## config.mk

```make
export PLATFORM = asap7
export DESIGN_NAME = round_tracker_flat
export DESIGN_NICKNAME = d
export VERILOG_FILES = /design/src/rtl/game_pkg.sv /design/src/rtl/round_tracker_if.sv /design/src/rtl/rise_detect.sv /design/src/rtl/round_tracker.sv /design/src/flat_wrapper.sv
export SDC_FILE = /design/constraint.sdc
export NUM_CORES = 1
export LEC_CHECK = 0
export ABC_CLOCK_PERIOD_IN_PS = 426
export BUFFER_PORTS_ARGS = -buffer_cell BUFx2_ASAP7_75t_R
export CAP_MARGIN = 20
export CORE_AREA = 0.8 0.8 10.4 10.6
export CORNER = TC
export CTS_CLUSTER_SIZE = 24
export DETAILED_ROUTE_END_ITERATION = 12
export DIE_AREA = 0 0 11.2 11.4
export GPL_ROUTABILITY_DRIVEN = 0
export PLACE_DENSITY = 0.56
export SETUP_SLACK_MARGIN = 20.0
export SYNTH_ARGS = -nofsm -noshare
export SYNTH_HDL_FRONTEND = slang
export SYNTH_SLANG_ARGS = --single-unit
```

## constraint.sdc

```tcl
# times in ps, capacitances in fF
create_clock -name clk -period 426 [get_ports clk]
set_input_delay 21.3 -clock clk [delete_from_list [all_inputs] [get_ports clk]]
set_output_delay 21.3 -clock clk [all_outputs]
set_load 1 [all_outputs]
```

## src/rtl/game_pkg.sv

```systemverilog
// Shared game definitions: controller states and the per-level guess limits.
package game_pkg;

  typedef enum logic [2:0] {
    ST_LOAD   = 3'd0,
    ST_PLAY   = 3'd1,
    ST_CHECK  = 3'd2,
    ST_LOCKED = 3'd3,
    ST_HALT   = 3'd4
  } state_e;

  // Largest legal entry for a level with the given digit count (9, 99, 999).
  function automatic logic [9:0] digit_limit(input logic [1:0] digits);
    case (digits)
      2'd1:    return 10'd9;
      2'd2:    return 10'd99;
      2'd3:    return 10'd999;
      default: return 10'd0;
    endcase
  endfunction

endpackage

```

## src/rtl/round_tracker_if.sv

```systemverilog
// Player/level inputs and scoreboard outputs of the round tracker.
interface round_tracker_if;
  logic       tick_1hz;
  logic       confirm_btn;
  logic [9:0] guess_value;
  logic [9:0] secret_value;
  logic [6:0] Max_timer;
  logic [2:0] Max_guess;
  logic [1:0] Max_digit;
  logic [6:0] timer;
  logic [2:0] guess;
  logic [2:0] round;
  logic       too_high;
  logic       too_low;
  logic       hit;
  logic       range_err;

  modport master (
    output tick_1hz, confirm_btn, guess_value, secret_value, Max_timer, Max_guess, Max_digit,
    input  timer, guess, round, too_high, too_low, hit, range_err
  );

  modport slave (
    input  tick_1hz, confirm_btn, guess_value, secret_value, Max_timer, Max_guess, Max_digit,
    output timer, guess, round, too_high, too_low, hit, range_err
  );
endinterface

```

## src/rtl/rise_detect.sv

```systemverilog
// Single-bit rising-edge detector; history restarts high so a held level is not an edge.
module rise_detect (
  input  logic clk,
  input  logic restart,
  input  logic d_i,
  output logic rise_o
);
  logic hist_q;

  always_ff @(posedge clk) begin
    if (restart) hist_q <= 1'b1;
    else         hist_q <= d_i;
  end

  assign rise_o = d_i & ~hist_q;
endmodule

```

## src/rtl/round_tracker.sv

```systemverilog
// Guessing-game round controller: timer, guess and round counters plus result pulses.
module round_tracker
  import game_pkg::*;
(
  input  logic clk,
  input  logic restart,
  round_tracker_if.slave bus
);
  state_e     state_q, state_d;
  logic [6:0] timer_q, timer_d;
  logic [2:0] guess_q, guess_d;
  logic [2:0] round_q, round_d;
  logic [1:0] digit_q;
  logic [9:0] cap_q, cap_d;
  logic       too_high_q, too_high_d;
  logic       too_low_q, too_low_d;
  logic       hit_q, hit_d;
  logic       range_err_q, range_err_d;
  logic       confirm_rise;

  function automatic logic [2:0] sat_inc3(input logic [2:0] v);
    return (v == 3'd7) ? v : v + 3'd1;
  endfunction

  function automatic logic [6:0] sat_dec7(input logic [6:0] v, input logic en);
    return (en && v != 7'd0) ? v - 7'd1 : v;
  endfunction

  rise_detect u_confirm_rise (
    .clk    (clk),
    .restart(restart),
    .d_i    (bus.confirm_btn),
    .rise_o (confirm_rise)
  );

  always_comb begin
    state_d     = state_q;
    timer_d     = timer_q;
    guess_d     = guess_q;
    round_d     = round_q;
    cap_d       = cap_q;
    too_high_d  = 1'b0;
    too_low_d   = 1'b0;
    hit_d       = 1'b0;
    range_err_d = 1'b0;

    // Level control overrides whatever the round was doing.
    if (bus.Max_digit == 2'd0) begin
      state_d = ST_HALT;
    end else if (bus.Max_digit != digit_q) begin
      round_d = 3'd0;
      state_d = ST_LOAD;
    end else begin
      case (state_q)
        ST_LOAD: begin
          timer_d = bus.Max_timer;
          guess_d = 3'd0;
          state_d = ST_PLAY;
        end
        ST_PLAY: begin
          timer_d = sat_dec7(timer_q, bus.tick_1hz);
          if (confirm_rise) begin
            cap_d   = bus.guess_value;
            state_d = ST_CHECK;
          end else if (timer_q == 7'd0 || guess_q == bus.Max_guess) begin
            state_d = ST_LOCKED;
          end
        end
        ST_CHECK: begin
          timer_d = sat_dec7(timer_q, bus.tick_1hz);
          state_d = ST_PLAY;
          if (cap_q > digit_limit(bus.Max_digit)) begin
            range_err_d = 1'b1;
          end else begin
            guess_d = sat_inc3(guess_q);
            if (cap_q == bus.secret_value) begin
              hit_d   = 1'b1;
              round_d = sat_inc3(round_q);
              state_d = ST_LOAD;
            end else if (cap_q > bus.secret_value) begin
              too_high_d = 1'b1;
            end else begin
              too_low_d = 1'b1;
            end
          end
        end
        ST_LOCKED, ST_HALT: state_d = state_q;
        default:            state_d = ST_LOAD;
      endcase
    end
  end

  always_ff @(posedge clk) begin
    if (restart) begin
      state_q     <= ST_LOAD;
      timer_q     <= 7'd0;
      guess_q     <= 3'd0;
      round_q     <= 3'd0;
      too_high_q  <= 1'b0;
      too_low_q   <= 1'b0;
      hit_q       <= 1'b0;
      range_err_q <= 1'b0;
    end else begin
      state_q     <= state_d;
      timer_q     <= timer_d;
      guess_q     <= guess_d;
      round_q     <= round_d;
      too_high_q  <= too_high_d;
      too_low_q   <= too_low_d;
      hit_q       <= hit_d;
      range_err_q <= range_err_d;
    end
    digit_q <= bus.Max_digit;
  end

  // Captured entry is pure data; it is always rewritten before CHECK reads it.
  always_ff @(posedge clk) begin
    cap_q <= cap_d;
  end

  assign bus.timer     = timer_q;
  assign bus.guess     = guess_q;
  assign bus.round     = round_q;
  assign bus.too_high  = too_high_q;
  assign bus.too_low   = too_low_q;
  assign bus.hit       = hit_q;
  assign bus.range_err = range_err_q;
endmodule

```

## src/flat_wrapper.sv

```systemverilog
// flat-port wrapper written by rule: the top's interface ports become plain ports
module round_tracker_flat import game_pkg::*;
  (clk, restart, bus_tick_1hz, bus_confirm_btn, bus_guess_value, bus_secret_value, bus_Max_timer, bus_Max_guess, bus_Max_digit, bus_timer, bus_guess, bus_round, bus_too_high, bus_too_low, bus_hit, bus_range_err);
  round_tracker_if bus_i ();
  input  logic clk;
  input  logic restart;
  input wire logic [$bits(bus_i.tick_1hz)-1:0] bus_tick_1hz;
  input wire logic [$bits(bus_i.confirm_btn)-1:0] bus_confirm_btn;
  input wire logic [$bits(bus_i.guess_value)-1:0] bus_guess_value;
  input wire logic [$bits(bus_i.secret_value)-1:0] bus_secret_value;
  input wire logic [$bits(bus_i.Max_timer)-1:0] bus_Max_timer;
  input wire logic [$bits(bus_i.Max_guess)-1:0] bus_Max_guess;
  input wire logic [$bits(bus_i.Max_digit)-1:0] bus_Max_digit;
  output wire logic [$bits(bus_i.timer)-1:0] bus_timer;
  output wire logic [$bits(bus_i.guess)-1:0] bus_guess;
  output wire logic [$bits(bus_i.round)-1:0] bus_round;
  output wire logic [$bits(bus_i.too_high)-1:0] bus_too_high;
  output wire logic [$bits(bus_i.too_low)-1:0] bus_too_low;
  output wire logic [$bits(bus_i.hit)-1:0] bus_hit;
  output wire logic [$bits(bus_i.range_err)-1:0] bus_range_err;
  assign bus_i.tick_1hz = bus_tick_1hz;
  assign bus_i.confirm_btn = bus_confirm_btn;
  assign bus_i.guess_value = bus_guess_value;
  assign bus_i.secret_value = bus_secret_value;
  assign bus_i.Max_timer = bus_Max_timer;
  assign bus_i.Max_guess = bus_Max_guess;
  assign bus_i.Max_digit = bus_Max_digit;
  assign bus_timer = bus_i.timer;
  assign bus_guess = bus_i.guess;
  assign bus_round = bus_i.round;
  assign bus_too_high = bus_i.too_high;
  assign bus_too_low = bus_i.too_low;
  assign bus_hit = bus_i.hit;
  assign bus_range_err = bus_i.range_err;
  round_tracker u_core (.clk(clk), .restart(restart), .bus(bus_i));
endmodule
```

Word-level counts from Yosys, hierarchy flattened

Cells that the tools add are included.
Widths: inputs -> output; s select.

Output and inout bits: 17
Register bits: 33
Logic and storage cells: 90

Magnitude comparators: 2
Add/subtract/negate cells: 3
Mux-type cells: 25
Bitwise operators: 6
Equality and inequality tests: 20
Reduce and logical (&&, ||, !) cells: 22

Operators by type and width:

| kind                | count |
|---|---|
| $mux 3              | 12 |
| $mux 10             | 3 |
| $pmux 10 s3         | 1 |
| $gt 10x10->1        | 2 |
| $pmux 7 s2          | 1 |
| $pmux 3 s4          | 1 |
| $eq 10x10->1        | 1 |
| $reduce_and 5->1    | 2 |
| $eq 3x3->1 const B  | 3 |
| $reduce_and 4->1    | 2 |
| $reduce_bool 2->1   | 4 |
| $logic_not 7->1     | 1 |
| $mux 7              | 1 |
| $reduce_bool 7->1   | 1 |
| $sub 7x1->7 const B | 1 |
| $add 3x1->3 const B | 2 |
| $eq 3x2->1 const B  | 2 |
| $ne 2x1->1 const B  | 3 |
| $ne 3x1->1 const B  | 2 |
| $pmux 3 s2          | 1 |
| $reduce_or 6->1     | 1 |
| $mux 1              | 5 |
| $ne 5x1->1 const B  | 1 |
| $not 1->1           | 5 |
| 16 further kinds    | 20 |

Longest topological paths before layout

Gate-level depths: netlist of run 1.

Depth in word-level cells: 10
Depth in mapped cells: 9

Hierarchy

From an unflattened synthesis of run 1, not the netlist that was laid out.

Cell total of the unflattened synthesis: 261
Area total of the unflattened synthesis: 32.528 um2

By module, submodules not included:

| module        | cells each | instances | area an instance (um2) |
|---|---|---|---|
| round_tracker | 258        | 1         | 31.974 |
| rise_detect   | 3          | 1         | 0.554 |

Worst setup path after synthesis of run 1

No wires, ideal clock.

Path type: flip-flop to flip-flop
Start: register u_core.cap_q[2]
End: register u_core.guess_q[1] (netlist: u_core.bus.guess[1])
Arrival time: 294.2 ps
Clock period less this slack: 314.2 ps
Slack: 111.8 ps
Data required time: 406.0 ps
Cell stages (with the launch flop): 7
Setup time: 20.0 ps
Cell sequence: DFFHQNx1 > OA211x2 > OA211x2 > OA222x2 > AOI211x1 > OA211x2 > OA31x2

Cells in the longest elaborated chain, start to end: 3

RTL lines:

| element                           | RTL line             | RTL |
|---|---|---|
| start: declaration                | round_tracker.sv:14  | `logic [9:0] cap_q, cap_d;` |
| start signal: assignment          | round_tracker.sv:118 | `cap_q <= cap_d;` |
| $gt 10x10->1                      | round_tracker.sv:72  | `if (cap_q > digit_limit(bus.Max_digit)) begin` |
| $ne 2x2->1 (no source line)       | -                    |  |
| $reduce_and 5->1 (no source line) | -                    |  |
| end signal: assignment            | round_tracker.sv:106 | `guess_q <= guess_d;` |
| end: declaration                  | round_tracker.sv:11  | `logic [2:0] guess_q, guess_d;` |

Every way passes these cells.
A chain may end at the register's enable or synchronous reset.

Worst setup path in the final report of run 1

Start: register u_core.timer_q[0] (netlist: u_core.bus.timer[0])
End: register u_core.timer_q[6] (netlist: u_core.bus.timer[6])

Cells in the longest elaborated chain, start to end: 4
Elaborated cells on any way between the ends: 7

RTL lines:

| element                                                             | RTL line             | RTL |
|---|---|---|
| start: declaration                                                  | round_tracker.sv:10  | `logic [6:0] timer_q, timer_d;` |
| start signal: assignment                                            | round_tracker.sv:105 | `timer_q <= timer_d;` |
| parallel branches: the longest is 4 deep, another holds $sub 7x1->7 | -                    |  |

Parallel ways; which one is timed is not known. The select of a mux whose other input is x is not followed.

==> flow_summary_export.csv, run 1 <==
group,metric,value,unit
run_status,outcome,"complete, no violations",
grt,grt_usage,0.0627,
floorplanning,rows,36,
setup_path,start_kind,"flip-flop",
floorplanning,io_pins,53,
power,comb_power_share,0.287,
sta,rsz0062_at_grt,"false",
setup_path,critPathMaxFanout,13,
clocking,clock-sinks,33,
route,dr.pass1.iters,2,
placed_design,dpl.hpwl,492,um
power,netSwitchingPower,71.3,uW
setup_path,r2r-start,"u_core.bus.timer[0]$_SDFFE_PP0P_",
hold_path,hold_start,"bus_Max_timer[2]",
sta,worst_slew_pin_slew,174,ps
power,p_int,160,uW
setup_path,timing.rr.end,"u_core.bus.timer[6]$_SDFFE_PP0P_",
setup_path,worstSetupEndpointType,"flip-flop",
clocking,cts_made_buffers,5,
setup_path,r2r_slack,88,ps
cells_and_area,syn_to_final_growth,21.5,%
clocking,post-cts-setup-buffers,0,
power,swShare,0.308,
synthesis,netlist_top_cells_area,"DFFHQNx1 (29%), AO21x1 (6.9%), XOR2x2 (4.4%), OA21x2 (4.3%), OA211x2 (4.2%)",
clocking,cts_tree,"done",
floorplanning,fp.dieH,11.4,um
cells_and_area,fin_util,0.434,
sta,hold_violations,0,
flow_run,maxCapViolations,0,
clocking,path_clk_slew,35,ps
synthesis,synth.yosys.seq_area_share,0.290,
hold_path,min_path_cells,4,
synthesis,yosysUniqueCellTypes,36,
floorplanning,dieArea,128,sq um
grt,overflow,0,
cells_and_area,antenna_cells,0,
synthesis,syn_area_per_cell,0.122,sq um
setup_path,crit_arrival,378,ps
sta,fin_crit,338,ps
clocking,cts.repair.resized,0,
power,p_leak,0.0351,uW
clocking,ctsHtreeMaxLevel,2,
clocking,cts-root-buf,"BUFx2",
floorplanning,die_w,11.2,um
sta,max_slew_margin,0.457,
route,wl_per_cell,1.57,um
sta,fin_setup_tns,0,ps
grt,grt_pass1_wl,1080,um
route,drc,0,
route,ant_nets,0,
synthesis,syn_area,33.2,sq um
hold_path,worstHoldPathType,"primary input to flip-flop",
cells_and_area,drive_gt1_frac,0.475,
power,ir_drop,1.52,mV
synthesis,synth.net_count,307,
setup_path,critPathRequiredTime,466,ps
sta,finalClockSkew,5.30,ps
route,drt_iter0_markers,69,
setup_path,reg2regPathDepth,7,
sta,max_freq,2.96,GHz
floorplanning,core,92.9,sq um
cells_and_area,final_nets,376,
synthesis,synth-warning-count,1,
hold_path,worstHoldEndpoint,"u_core.bus.timer[2]$_SDFFE_PP0P_",
synthesis,synth_area_leader_cell,"DFFHQNx1",
power,seqPwrFrac,0.463,
route,routed_wl,649,um
synthesis,ys_ff_latch,33,
clocking,cts_buffer_depth,2,
clocking,clock_latency,54,ps
sta,finalCritPeriodShare,0.793,
setup_path,criticalPathCategory,"flip-flop to flip-flop",
power,powerDensity,5740,nW/um^2
route,viasPerCell,6.51,
sta,setup_violations,0,
clocking,cts_hold_buffers,25,
sta,drv_slew,0,
route,num_vias,2688,
power,clkPwrFrac,0.249,
synthesis,synth.top_cell.area_share,0.290,
grt,grt_pass1_vias,2506,
synthesis,netlist_instances,271,
grt,grt_start_max_net_pins,20,
floorplanning,start_util,0.357,
placed_design,io_buffers,52,
## kinds of logic after synthesis
| group | share of synthesized area |
|---|---|
| compound gates | 0.289 |
| xor+xnor | 0.0629 |
| fa+ha+maj | 0.00792 |
| buf+inv | 0.0800 |
| flops | 0.290 |
| simple gates | 0.270 |
## worst max-delay path, stage by stage (launching register included)
cell	delay (ps)
DFFHQNx1	83
AND4x1	58
NAND3x1	17
OA211x2	39
OA211x2	53
AND2x2	35
OA22x2	25
NOR2x1	10
## how the worst max path moves through the flow
stage,startpoint,endpoint,slack [ps],depth (start not counted)
floorplan,u_core.cap_q[2]$_DFFE_PP_,u_core.bus.guess[1]$_SDFFE_PP0P_,112,6
CTS,u_core.cap_q[2]$_DFFE_PP_,u_core.bus.guess[1]$_SDFFE_PP0P_,90,6
global route,u_core.cap_q[2]$_DFFE_PP_,u_core.bus.guess[1]$_SDFFE_PP0P_,76,6
finish,u_core.bus.timer[0]$_SDFFE_PP0P_,u_core.bus.timer[6]$_SDFFE_PP0P_,88,7
detailed placement,u_core.cap_q[2]$_DFFE_PP_,u_core.bus.guess[1]$_SDFFE_PP0P_,92,6
global placement,u_core.cap_q[2]$_DFFE_PP_,u_core.bus.guess[1]$_SDFFE_PP0P_,96,6
## layout by cell type, fill, tap and decap left out, types with 4 or more instances in the layout
cell / netlist / final
AND4x1: 5 / 5
BUFx2: 6 / 82
OR3x1: 6 / 6
INVx1: 29 / 29
AND2x2: 14 / 14
AOI21x1: 8 / 8
NOR2x1: 15 / 15
NAND2x1: 13 / 13
OAI21x1: 8 / 8
AND3x1: 12 / 12
OA21x2: 14 / 14
OA211x2: 12 / 12
XNOR2x2: 4 / 4
OR2x2: 10 / 10
XOR2x2: 9 / 9
DFFHQNx1: 33 / 33
AND5x1: 7 / 7
AO21x1: 26 / 26
OR5x1: 5 / 5
## registers in the layout (all words and copies together), names as in the netlist
name	flops
u_core.cap_q	10
u_core.state_q	3
u_core.bus.guess	3
u_core.bus.round	3
u_core.bus.hit	1
u_core.bus.range_err	1
u_core.bus.too_low	1
u_core.bus.too_high	1
u_core.bus.timer	7
u_core.u_confirm_rise.hist_q	1
u_core.digit_q	2
## power by group through the flow
stage	sequential [uW]	clock, uW	combinational [uW]
after floorplan	108	0	55.5
after global placement	111	0	62.6
after detailed placement	111	0	62.7
after CTS	107	58.7	66.6
after global routing	108	61.3	69.8
final	107	57.7	66.5
## through the flow
stage / instances / setup slack [ps] / power, uW / hold WS, ps / area (sq um)
2_1_floorplan: 271 / 112 / 163 / 10.7 / 33.2
3_3_place_gp: 380 / 96.1 / 174 / 46.2 / 37.8
3_5_place_dp: 380 / 92.3 / 174 / 46.3 / 37.8
4_1_cts: 413 / 89.6 / 233 / 3.86 / 40.3
5_1_grt: 413 / 75.6 / 239 / 1.96 / 40.3
6_report: 413 / 88.1 / 232 / 3.71 / 40.3
## cells in the mapped netlist, drive strengths merged
cell,number
OR5,5
OR3,6
AND3,13
OAI21,8
AND4,5
OA211,12
DFFHQN,33
OA22,3
INV,30
OA21,14
AO211,1
MAJ,2
AND5,7
BUF,15
AOI22,1
NAND2,13
AOI211,2
OA222,3
NOR2,15
OA31,2
XOR2,9
NOR3,1
OR2,11
XNOR2,4
AO21,26
AND2,14
OR4,2
AO32,2
AO22,2
AOI21,8
NAND3,2
## area by class of cell
type                    count  area, sq um
fillers                   522         52.6
multi-input cells         193         20.9
flip-flops and latches     33         9.62
repair buffers             77         5.61
well taps                  72         2.10
inverters                  30         1.37
clock buffers               6        0.569
clock inverters             2        0.146
## routing by layer
metal / global-route usage / vias to the layer above / routed length [um]
M1: - / 1099 / -
M2: 0.146 / 1428 / 265
M7: 0 / - / 0
M5: 0.0162 / 0 / 19
M3: 0.122 / 128 / 317
M4: 0.0213 / 33 / 47
M6: 0 / 0 / 0
(Power assumes the default switching activity.)
==> run 2, diff against run 1 <==
--- a/config.mk
+++ b/config.mk
@@ -5,7 +5,7 @@
 export SDC_FILE = /design/constraint.sdc
 export NUM_CORES = 1
 export LEC_CHECK = 0
-export ABC_CLOCK_PERIOD_IN_PS = 426
+export ABC_CLOCK_PERIOD_IN_PS = 340
 export BUFFER_PORTS_ARGS = -buffer_cell BUFx2_ASAP7_75t_R
 export CAP_MARGIN = 20
 export CORE_AREA = 0.8 0.8 10.4 10.6
==> constraint.sdc (replaced) <==
# times in ps, capacitances in fF
create_clock -name clk -period 340 [get_ports clk]
set_input_delay 17 -clock clk [delete_from_list [all_inputs] [get_ports clk]]
set_output_delay 17 -clock clk [all_outputs]
set_load 1 [all_outputs]
==> flow_summary_export.csv, run 2 (synthesized netlist as in run 1, its figures left out) <==
group,metric,value,unit
cells_and_area,syn_to_final_growth,26.6,%
grt,grt-busiest-layer,"M2",
sta,fin_crit,313,ps
power,ir_drop,1.46,mV
clocking,clock_latency,52,ps
floorplanning,io_pins,53,
cells_and_area,drive_gt1_frac,0.508,
clocking,path_clk_slew,33,ps
setup_path,crit_arrival,350,ps
route,routed_wl,653,um
floorplanning,core,92.9,sq um
route,wl_per_cell,1.52,um
grt,grt_start_max_net_pins,20,
sta,rsz0062_at_grt,"true",
sta,max_slew_margin,0.733,
floorplanning,fp.dieH,11.4,um
grt,use_m2,0.149,
grt,overflow,0,
clocking,cts_made_buffers,5,
route,wl_m4,43,um
power,p_leak,0.0384,uW
sta,drv_slew,0,
power,powerDensity,6810,nW/um^2
setup_path,start_kind,"flip-flop",
run_status,outcome,"complete, no violations",
cells_and_area,final_nets,394,
placed_design,dpl.hpwl,501,um
floorplanning,dieArea,128,sq um
route,ant_nets,0,
sta,finalCritPeriodShare,0.921,
hold_path,worstHoldPathType,"primary input to flip-flop",
sta,worst_slew_pin_slew,85.5,ps
cells_and_area,stdcell_area,42.0,sq um
placed_design,dp_slack,20.5,ps
clocking,cts_tree,"done",
sta,finalClockSkew,5.34,ps
setup_path,worstSetupEndpointType,"flip-flop",
sta,setup_violations,0,
floorplanning,start_util,0.357,
cells_and_area,final_common_cell,"BUFx2",
route,drc,0,
power,finalPower,286,uW
grt,grt_usage,0.0631,
setup_path,critPathMaxFanout,7,
route,viasPerCell,6.28,
floorplanning,rows,36,
sta,fin_setup_tns,0,ps
clocking,clock-sinks,33,
cells_and_area,layout_common_cells,"BUFx2 (82), DFFHQNx1 (32), INVx1 (29), AO21x1 (26), BUFx3 (18)",
clocking,cts_buffer_depth,2,
setup_path,criticalPathCategory,"flip-flop to flip-flop",
grt,grt_util_m3,0.122,
placed_design,placed_area,38.8,sq um
placed_design,io_buffers,52,
grt,grt_pass1_vias,2530,
cells_and_area,antenna_cells,0,
placed_design,dpl.cell_count,392,
route,dr.pass1.iters,3,
clocking,cts-root-buf,"BUFx2",
cells_and_area,largest_register,"u_core.cap_q",
route,wl_m3,310,um
flow_run,maxCapViolations,0,
sta,hold_violations,0,
cells_and_area,nFillCells,506,
sta,max_freq,3.19,GHz
route,wl_m2,281,um
route,drt_iter0_markers,56,
clocking,ctsHtreeMaxLevel,2,
sta,setup_ws,26.9,ps
route,num_vias,2701,
cells_and_area,finalNonFillerCells,430,
floorplanning,die_w,11.2,um
grt,grt_pass1_wl,1080,um
setup_path,critPathRequiredTime,377,ps
grt,m4_usage,0.0203,
cells_and_area,largest_reg_flops,10,
run 2: path summary, 6_finish.rpt:
kind | from | to | slack (ps) | depth (start not counted)
worst max-delay path | u_core.cap_q[9]$_DFFE_PP_ | u_core.bus.guess[2]$_SDFFE_PP0P_ | 27 | 8
worst min-delay path | bus_Max_timer[3] | u_core.bus.timer[3]$_SDFFE_PP0P_ | 3 | 4
worst max register to register | u_core.cap_q[9]$_DFFE_PP_ | u_core.bus.guess[2]$_SDFFE_PP0P_ | 27 | 8
worst min register to register | u_core.bus.round[1]$_SDFFE_PP0P_ | u_core.bus.round[1]$_SDFFE_PP0P_ | 62 | 1
run 2: power by group:
part | total (uW) | internal, uW | switching (uW)
clock | 61.4 | 23.2 | 38.1
sequential | 131 | 124 | 7.41
combinational | 93.5 | 53.0 | 40.5
run 2: worst max-delay path, cell delays in order (launching register included):
cell,delay (ps)
DFFHQNx1,65
BUFx3,27
OR4x1,45
AOI21x1,13
OA222x2,42
AOI211x1,16
BUFx6f,26
OR5x1,49
AOI21x1,13
run 2: area by class of cell:
type	instances	area (sq um)	share of cell area
Multi-Input combinational cell	193	21.1	0.502
Inverter	30	1.37	0.0326
Clock buffer	7	0.554	0.0132
Tap cell	72	2.10	0.0500
Sequential cell	33	9.64	0.230
Timing Repair Buffer	95	7.26	0.173
run 2: timing repair:
action	CTS	global route
hold buffers	24	0
endpoints found under the setup margin	2	4
setup buffers	2	5
gates resized for setup	0	3
endpoints found under the hold margin	18	0
pin swaps	1	6
cloned	0	0
run 2: per-stage QoR:
step           utilization  hold slack [ps]
6_report             0.452             3.26
5_1_grt              0.452             1.93
4_1_cts              0.445             1.52
3_5_place_dp         0.418             42.1
3_3_place_gp         0.418             41.7
2_1_floorplan            -             6.39
run 2: metal layers:
layer | part of all wire | vias up
M1 | - | 1134
M2 | 0.43 | 1417
M3 | 0.47 | 120
M4 | 0.066 | 30
M5 | 0.028 | 0
M6 | 0 | 0
M7 | 0 | -
==> run 3, diff against run 2 <==
--- a/config.mk
+++ b/config.mk
@@ -6,8 +6,7 @@
 export NUM_CORES = 1
 export LEC_CHECK = 0
 export ABC_CLOCK_PERIOD_IN_PS = 340
-export BUFFER_PORTS_ARGS = -buffer_cell BUFx2_ASAP7_75t_R
-export CAP_MARGIN = 20
+export BUFFER_PORTS_ARGS = -buffer_cell BUFx4_ASAP7_75t_R
 export CORE_AREA = 0.8 0.8 10.4 10.6
 export CORNER = TC
 export CTS_CLUSTER_SIZE = 24
==> flow_summary_export.csv, run 3 (synthesized netlist as in run 1, its figures left out) <==
group,metric,value,unit
run_status,outcome,"complete, no violations",
sta,finalCritPeriodShare,0.919,
floorplanning,start_util,0.357,
sta,max_slew_margin,0.725,
placed_design,dp_slack,21.3,ps
sta,rsz0062_at_grt,"true",
setup_path,critPathMaxFanout,7,
sta,worst_slew_pin_slew,88.0,ps
clocking,cts_buffer_depth,2,
floorplanning,rows,36,
clocking,cts-root-buf,"BUFx2",
setup_path,timing.rr.end,"u_core.bus.guess[2]$_SDFFE_PP0P_",
cells_and_area,final_nets,386,
cells_and_area,layout_common_cells,"BUFx4 (52), DFFHQNx1 (33), INVx1 (29), AO21x1 (26)",
clocking,clock_latency,52,ps
hold_path,min_path_cells,3,
clocking,clock-sinks,33,
setup_path,worstSetupEndpointType,"flip-flop",
cells_and_area,final_common_cell,"BUFx4",
cells_and_area,multi_input_area,21.1,sq um
sta,setup_violations,0,
power,powerDensity,7200,nW/um^2
grt,grt_pass1_wl,1080,um
setup_path,r2r-start,"u_core.cap_q[9]$_DFFE_PP_",
sta,drv_slew,0,
flow_run,maxCapViolations,0,
clocking,cts_made_buffers,5,
hold_path,worstHoldPathType,"primary input to flip-flop",
sta,setup_ws,27.4,ps
cells_and_area,ff_latch_area,9.62,sq um
sta,fin_crit,313,ps
sta,hold_violations,0,
sta,max_freq,3.20,GHz
setup_path,crit_arrival,351,ps
grt,grt_pass1_vias,2482,
hold_path,hold_start,"restart",
cells_and_area,largest_reg_flops,10,
floorplanning,core,92.9,sq um
hold_path,worstHoldEndpoint,"u_core.bus.round[2]$_SDFFE_PP0P_",
setup_path,reg2regPathDepth,8,
placed_design,dpl.hpwl,501,um
cells_and_area,syn_to_final_growth,30.3,%
route,routed_wl,659,um
setup_path,criticalPathCategory,"flip-flop to flip-flop",
sta,finalClockSkew,4.24,ps
placed_design,io_buffers,52,
power,ir_drop,2.04,mV
route,ant_nets,0,
clocking,ctsHtreeMaxLevel,2,
setup_path,critPathRequiredTime,378,ps
clocking,cts_tree,"done",
grt,grt_usage,0.0631,
setup_path,start_kind,"flip-flop",
grt,grt_start_max_net_pins,20,
cells_and_area,largest_register,"u_core.cap_q",
route,drt_iter0_markers,47,
floorplanning,fp.dieH,11.4,um
route,dr.pass1.iters,3,
power,p_leak,0.0418,uW
route,drc,0,
grt,overflow,0,
floorplanning,die_w,11.2,um
cells_and_area,drive_gt1_frac,0.493,
floorplanning,dieArea,128,sq um
clocking,path_clk_slew,32,ps
cells_and_area,nFillCells,486,
route,wl_per_cell,1.56,um
sta,fin_setup_tns,0,ps
route,num_vias,2635,
route,viasPerCell,6.23,
floorplanning,io_pins,53,
setup_path,r2r_slack,27,ps
cells_and_area,antenna_cells,0,
## run 3: cell count changes in the layout (fill, tap and decap cells not counted), sizes merged
| cell | delta |
|---|---|
| BUF | -7 |
## run 3: worst max-delay path by stage
stage	start	end	slack (ps)
floorplan	u_core.cap_q[2]$_DFFE_PP_	u_core.bus.guess[1]$_SDFFE_PP0P_	26
global placement	u_core.cap_q[5]$_DFFE_PP_	u_core.bus.round[2]$_SDFFE_PP0P_	24
detailed placement	u_core.cap_q[5]$_DFFE_PP_	u_core.bus.round[2]$_SDFFE_PP0P_	21
CTS	u_core.cap_q[8]$_DFFE_PP_	u_core.bus.round[2]$_SDFFE_PP0P_	20
global route	u_core.cap_q[9]$_DFFE_PP_	u_core.bus.guess[2]$_SDFFE_PP0P_	12
finish	u_core.cap_q[9]$_DFFE_PP_	u_core.bus.guess[2]$_SDFFE_PP0P_	27
## run 3: layout make-up
type / count / share of cell area
Multi-Input combinational cell: 193 / 0.487
Sequential cell: 33 / 0.223
Timing Repair Buffer: 87 / 0.190
Tap cell: 72 / 0.0486
Inverter: 30 / 0.0317
Clock buffer: 8 / 0.0196
## run 3: where the power goes
group / total (uW) / internal (uW) / switching, uW
Combinational: 98.2 / 57.7 / 40.5
Sequential: 131 / 124 / 7.46
Clock: 81.8 / 42.3 / 39.4
Total: 311 / 224 / 87.4
## run 3: per-layer routing
metal	up-vias	wire length (um)	part of all wire	GRT usage
M6	0	0	0	0
M5	0	20	0.030	0.0172
M3	98	306	0.46	0.119
M2	1386	288	0.44	0.150
M4	32	44	0.067	0.0216
M7	-	0	0	0
M1	1119	-	-	-
## run 3: timing repair
action,CTS,global route
pin swaps,1,2
hold endpoints to repair,17,0
setup buffers,4,5
setup endpoints to repair,3,4
resized for setup,0,1
gates cloned,0,0
hold buffers,14,0
## run 3: critical path, cell delays in order (launching register included)
cell and delay (ps):
DFFHQNx1 68, BUFx3 27, OR4x1 42, AOI21x1 14, OA222x2 42, AOI211x1 15, BUFx6f 26, OR5x1 50
AOI21x1 13
## run 3: stage by stage
step | hold slack (ps) | std cells | cell area (sq um) | power, uW | util
final | 3.96 | 423 | 43.2 | 311 | 0.465
after global routing | 0.236 | 423 | 43.2 | 322 | 0.465
after CTS | 2.82 | 418 | 42.6 | 311 | 0.459
after detailed placement | 42.4 | 392 | 40.3 | 228 | 0.434
after global placement | 42.2 | 392 | 40.3 | 228 | 0.434
after floorplan | 6.39 | 271 | 33.2 | 205 | -
